**config.mk**
```make
export PLATFORM = asap7
export DESIGN_NAME = sha256_padder
export DESIGN_NICKNAME = d
export VERILOG_FILES = /design/src/rtl/sha256_padder.sv
export SDC_FILE = /design/constraint.sdc
export NUM_CORES = 1
export LEC_CHECK = 0
export BUFFER_PORTS_ARGS = -buffer_cell BUFx2_ASAP7_75t_R
export CAP_MARGIN = 10
export CORE_ASPECT_RATIO = 1.25
export CORE_MARGIN = 1.5
export CORE_UTILIZATION = 25
export CORNER = BC
export DETAILED_ROUTE_END_ITERATION = 8
export GPL_TIMING_DRIVEN = 0
export HOLD_SLACK_MARGIN = 10.0
export PLACE_DENSITY = 0.48
export SYNTH_ARGS = -nofsm -noshare
export SYNTH_HDL_FRONTEND = slang
export SYNTH_SLANG_ARGS = --single-unit
```
**constraint.sdc**
```tcl
# times in ps, capacitances in fF
create_clock -name clk -period 480 [get_ports clk]
set_input_delay 48 -clock clk [delete_from_list [all_inputs] [get_ports clk]]
set_output_delay 48 -clock clk [all_outputs]
set_load 1 [all_outputs]
```
**src/rtl/sha256_padder.sv**
```systemverilog
// SHA-256 message padder: packs a byte stream into 512-bit blocks, appends the
// 0x80 marker, zero fill and the 64-bit big-endian bit length, and hands each
// block to the hash core over a valid/ready handshake.
//
// Byte i of a block lives in block[511-8*i -: 8]. Numbered MSB-first, that is
// the same placement as block[i*8 +: 8] on a [0:511] vector, so the port can be
// wired straight to a core whose input is declared [0:511].
module sha256_padder #(
    parameter int unsigned LEN_W = 32
) (
    input  logic         clk,
    input  logic         reset,
    input  logic [7:0]   in_data,
    input  logic         in_valid,
    output logic         in_ready,
    input  logic         eom,
    output logic [511:0] block,
    output logic         block_valid,
    input  logic         block_ready,
    output logic         block_last
);

    typedef enum logic [1:0] {StFill, StPad, StPad2, StOut} state_e;

    state_e             state_q;
    logic [5:0]         idx_q;
    logic [LEN_W-1:0]   count_q;
    logic               need2_q;
    logic               eom_pend_q;
    logic [511:0]       block_q;
    logic               valid_q;
    logic               last_q;
    logic               in_ready_q;

    logic               accept;
    logic               eom_take;
    logic               handshake;
    logic [63:0]        len_bits;
    logic [511:0]       fill_blk;
    logic [511:0]       pad_blk;
    logic [511:0]       pad2_blk;

    assign in_ready    = in_ready_q;
    assign block       = block_q;
    assign block_valid = valid_q;
    assign block_last  = last_q;

    // Handshake qualifiers; in_ready_q is only high in StFill.
    always_comb begin
        accept    = in_valid && in_ready_q;
        eom_take  = eom && in_ready_q;
        handshake = valid_q && block_ready;
    end

    // Candidate block images: byte insert, first padding block, length-only block.
    always_comb begin
        // Bit length modulo 2^(LEN_W+3); LEN_W <= 61 keeps it inside 64 bits.
        len_bits = 64'(count_q) << 3;
        fill_blk = block_q;
        pad_blk  = '0;
        pad2_blk = {448'b0, len_bits};
        for (int i = 0; i < 64; i++) begin
            if (idx_q == 6'(i)) begin
                fill_blk[511-8*i -: 8] = in_data;
            end
            if (6'(i) < idx_q) begin
                pad_blk[511-8*i -: 8] = block_q[511-8*i -: 8];
            end else if (6'(i) == idx_q) begin
                pad_blk[511-8*i -: 8] = 8'h80;
            end else begin
                pad_blk[511-8*i -: 8] = 8'h00;
            end
        end
        if (idx_q <= 6'd55) begin
            pad_blk[63:0] = len_bits;
        end
    end

    // Control FSM with all state and outputs registered.
    always_ff @(posedge clk) begin
        if (!reset) begin
            state_q    <= StFill;
            idx_q      <= '0;
            count_q    <= '0;
            need2_q    <= 1'b0;
            eom_pend_q <= 1'b0;
            block_q    <= '0;
            valid_q    <= 1'b0;
            last_q     <= 1'b0;
            in_ready_q <= 1'b0;
        end else begin
            unique case (state_q)
                StFill: begin
                    if (accept) begin
                        block_q <= fill_blk;
                        idx_q   <= idx_q + 6'd1;
                        count_q <= count_q + LEN_W'(1);
                    end
                    if (accept && idx_q == 6'd63) begin
                        // Full block: emit raw data, remember a coincident eom.
                        state_q    <= StOut;
                        valid_q    <= 1'b1;
                        last_q     <= 1'b0;
                        in_ready_q <= 1'b0;
                        eom_pend_q <= eom_take;
                    end else if (eom_take) begin
                        state_q    <= StPad;
                        in_ready_q <= 1'b0;
                    end else begin
                        in_ready_q <= 1'b1;
                    end
                end
                StPad: begin
                    block_q <= pad_blk;
                    last_q  <= (idx_q <= 6'd55);
                    need2_q <= (idx_q > 6'd55);
                    valid_q <= 1'b1;
                    state_q <= StOut;
                end
                StPad2: begin
                    block_q <= pad2_blk;
                    last_q  <= 1'b1;
                    need2_q <= 1'b0;
                    valid_q <= 1'b1;
                    state_q <= StOut;
                end
                StOut: begin
                    if (handshake) begin
                        valid_q <= 1'b0;
                        if (need2_q) begin
                            state_q <= StPad2;
                        end else if (eom_pend_q) begin
                            // Message ended exactly on a block boundary: marker at byte 0.
                            idx_q      <= '0;
                            eom_pend_q <= 1'b0;
                            state_q    <= StPad;
                        end else begin
                            idx_q      <= '0;
                            in_ready_q <= 1'b1;
                            state_q    <= StFill;
                            if (last_q) begin
                                count_q <= '0;
                            end
                        end
                    end
                end
            endcase
        end
    end

endmodule

```
==> summary.md <==
| Metric | Value |
|---|---|
| Final core occ | between 20 and 30% |
| DP Area | roughly 410 um2 |
| Placeable Area | roughly 0.0014 mm2 |
| Final Hold Fails | 0 |
| Worst Path Buf+Inv | 4 |
| P per Cell Area | 17700 mW/mm2 |
| Reg2reg setup slack | 200 ps |
| Crit Path Max Fanout | 10 |
| Die footprint | 0.00169 mm2 |
| Most frequent CP cell | BUFx2 |
| GR Overflow Total | 0 |
| CTS buffer count | 30 |
| Max rail drop VDD | ~4.8 mV |
| Startpoint types | register |
| Fin. max-slew vios | 0 |
| Hold WS | 12.7 ps |
| PortBufs | 527 |
| Share of layout cells above drive strength 1 | 36.8% |
| Area grow syn2layout | 17.7% |
| Clock Pin Slew Worst Setup and Hold Paths | between 20 and 30 ps |
| Highest-count cells in the layout ignoring fill and taps | 726 x BUFx2, 557 x DFFHQNx1, 530 x INVx1, 357 x AO21x1, 320 x AND3x1 |
| CTS max path bufs | 3 |
| DRT antenna net count | 0 |
| Slew @ Worst Pin | about 130 ps |
| Nets | 3526 |
| RSZ-0062 raised after global routing | false |
| Sequential share of the synthesized area | between 40% and 50% |
| HP Class | in -> reg |
| Final setup vio count | 0 |
| Cell variety after synth | 39 |
| Row count | 157 |
| Worst path slowest cell | DFFHQNx1 |
| Die extent in y | about 46 um |
| CTS tree | done |
| Status | complete, no violations |
| Commonest non-fill, non-tap cell in the layout | BUFx2 |
| WL/cell | 3.76 um |
| Mean Syn Cell Area | 0.123 um2 |
| Root Driver | BUFx8 |
| Synth Flop Type | DFFHQNx1 |
| Die Span X | 37.1 um |
| Max stage delay on crit path | between 40 and 50 ps |
| Final period util | 58.3% |
| DRT Pass-1 Iters | 4 |
| Largest net degree at the start of global routing | 25 |
| TritonCTS sink count | 557 |
| Family with the most delay on the worst path | buffers and inverters |
| Iter 0 DRT Violations | 704 |
| Slew margin rel. | 60.0% |
| Final min period | 280 ps |
| Postcts setup bufs | 0 |
| Starting density of the core | 25.2% |
| Hpwl dp | 11400 um |
| CP Capture Type | register |
| Cells after synthesis | 2946 |
| Clock skew | 8.91 ps |
| Critical Path AT | 352 ps |
| Ports | 528 |
| Vias in the first global route | around 25000 |
| Worst skew pair latency | 82 ps |
| RD Place Congestion | 0.613 |
| Final instance area | 428 um2 |
| Fraction of registers with async set/reset | 0% |
| Max_cap viols | 0 |
| Fmax | between 3000 and 4000 MHz |
| DRC Markers | 0 |
| Antenna Cells | 0 |
| Post-Syn Nets | 2959 |
| Vias per cell | 7.73 |
| Worst-path cell chain | BUFx6f -> OR2x2 -> NAND2x2 -> BUFx2 -> AND3x1 -> BUFx2 -> BUFx2 -> AO21x1 |
| H-tree lvl count | 1 |
| GRT Total Usage | 9.90% |
| CP Data Required Time | 552 ps |
| Routed WL | approximately 15000 um |
| Post-Syn Area | 363 um2 |
| PnR Total Power | 7580 uW |
| Yosys warns | 1 |
| First-pass GRT wire length | 19700 um |
| Number of synthesized register bits | 557 |
| Critical path class | reg -> reg |
| Via count | about 30000 |
| Setup tns final | 0 ps |
| Leakage | ~0.28 uW |
report_power, final:
part / leakage, uW / switching, uW / internal, uW / total, uW
Sequential: 0.0911 / 185 / 2560 / 2740
Combinational: 0.173 / 1990 / 1410 / 3390
Clock: 0.0133 / 681 / 761 / 1440
Total: 0.277 / 2850 / 4730 / 7580
worst reg2reg max path, stage by stage, from the launching register on:
cell	delay [ps]
DFFHQNx1	49
BUFx6f	24
OR2x2	26
NAND2x2	23
BUFx2	29
AND3x1	30
BUFx2	33
BUFx2	38
AO21x1	20
cells in the mapped netlist (2+ instances only):
library cell / count / share of area (%)
AND2x2: 137 / 3.3
AND2x4: 3 / 0.12
AND3x1: 320 / 7.7
AND4x1: 10 / 0.28
AND5x1: 4 / 0.13
AO21x1: 357 / 8.6
AO221x1: 46 / 1.8
AO32x1: 13 / 0.42
AOI211x1: 4 / 0.19
AOI21x1: 34 / 1.1
AOI221x1: 6 / 0.34
AOI22x1: 4 / 0.16
BUFx2: 186 / 3.7
BUFx3: 27 / 0.65
BUFx4f: 7 / 0.22
BUFx6f: 7 / 0.28
DFFHQNx1: 557 / 45
INVx1: 530 / 6.4
INVx2: 2 / 0.032
NAND2x1: 139 / 3.3
NAND2x2: 3 / 0.12
NAND3x1: 4 / 0.18
NOR2x1: 85 / 2.0
NOR3x1: 9 / 0.40
OA211x2: 180 / 5.8
OA21x2: 124 / 3.5
OAI21x1: 35 / 1.1
OR2x2: 10 / 0.24
OR3x1: 34 / 0.82
OR3x2: 2 / 0.056
OR4x1: 35 / 0.98
OR5x1: 9 / 0.29
XNOR2x2: 2 / 0.088
XOR2x2: 16 / 0.71
per-layer routing:
metal  track usage, %  wire, um
M7                  0         0
M6                  0         0
M5               1.26       294
M4               5.67      2210
M3               17.8      6280
M2               23.9      6000
what timing repair did:
action / CTS / global route
hold buffers: 8 / 0
resized for setup: 0 / 0
hold endpoints to repair: 10 / 0
layout make-up:
cell class	count	area [um2]
buffer	227	17.8
clock buffer	47	12.6
fill	6959	1020
inverter	533	23.4
clock inverter	9	1.39
multi-input combinational	1629	160
tap	393	11.5
sequential	557	162
timing repair buffer	535	39.0
through the flow:
step,setup slack (ps),instances
after floorplan,236,2946
after global placement,200,3866
after detailed placement,201,3866
after CTS,203,3930
after global routing,191,3930
final,200,3930
kinds of logic (layout without fill, tap and decap cells):
group                  after synthesis  count (layout)  share of synthesized area, %
flip-flops                         557             557                          44.7
AND/OR/NAND/NOR                    804             804                          20.0
XOR/XNOR                            18              18                         0.795
buffers and inverters              760            1351                          11.3
AO/OA/AOI/OAI                      807             807                          23.2
flip-flops by register name, summed over array words and instances, names as in the netlist:
name / flops
block_valid: 1
eom_pend_q: 1
block_last: 1
idx_q: 6
block: 512
need2_q: 1
state_q: 2
count_q: 32
in_ready: 1
path summary, 6_finish.rpt:
kind | start | end | cells past startpoint
hold / removal | in_data[5] | block[285] | 4
hold reg to reg | block[34] | block[34] | 1
setup / recovery | state_q[1] | block[493] | 8
setup reg to reg | state_q[1] | block[493] | 8
(Power assumes the default switching activity.)
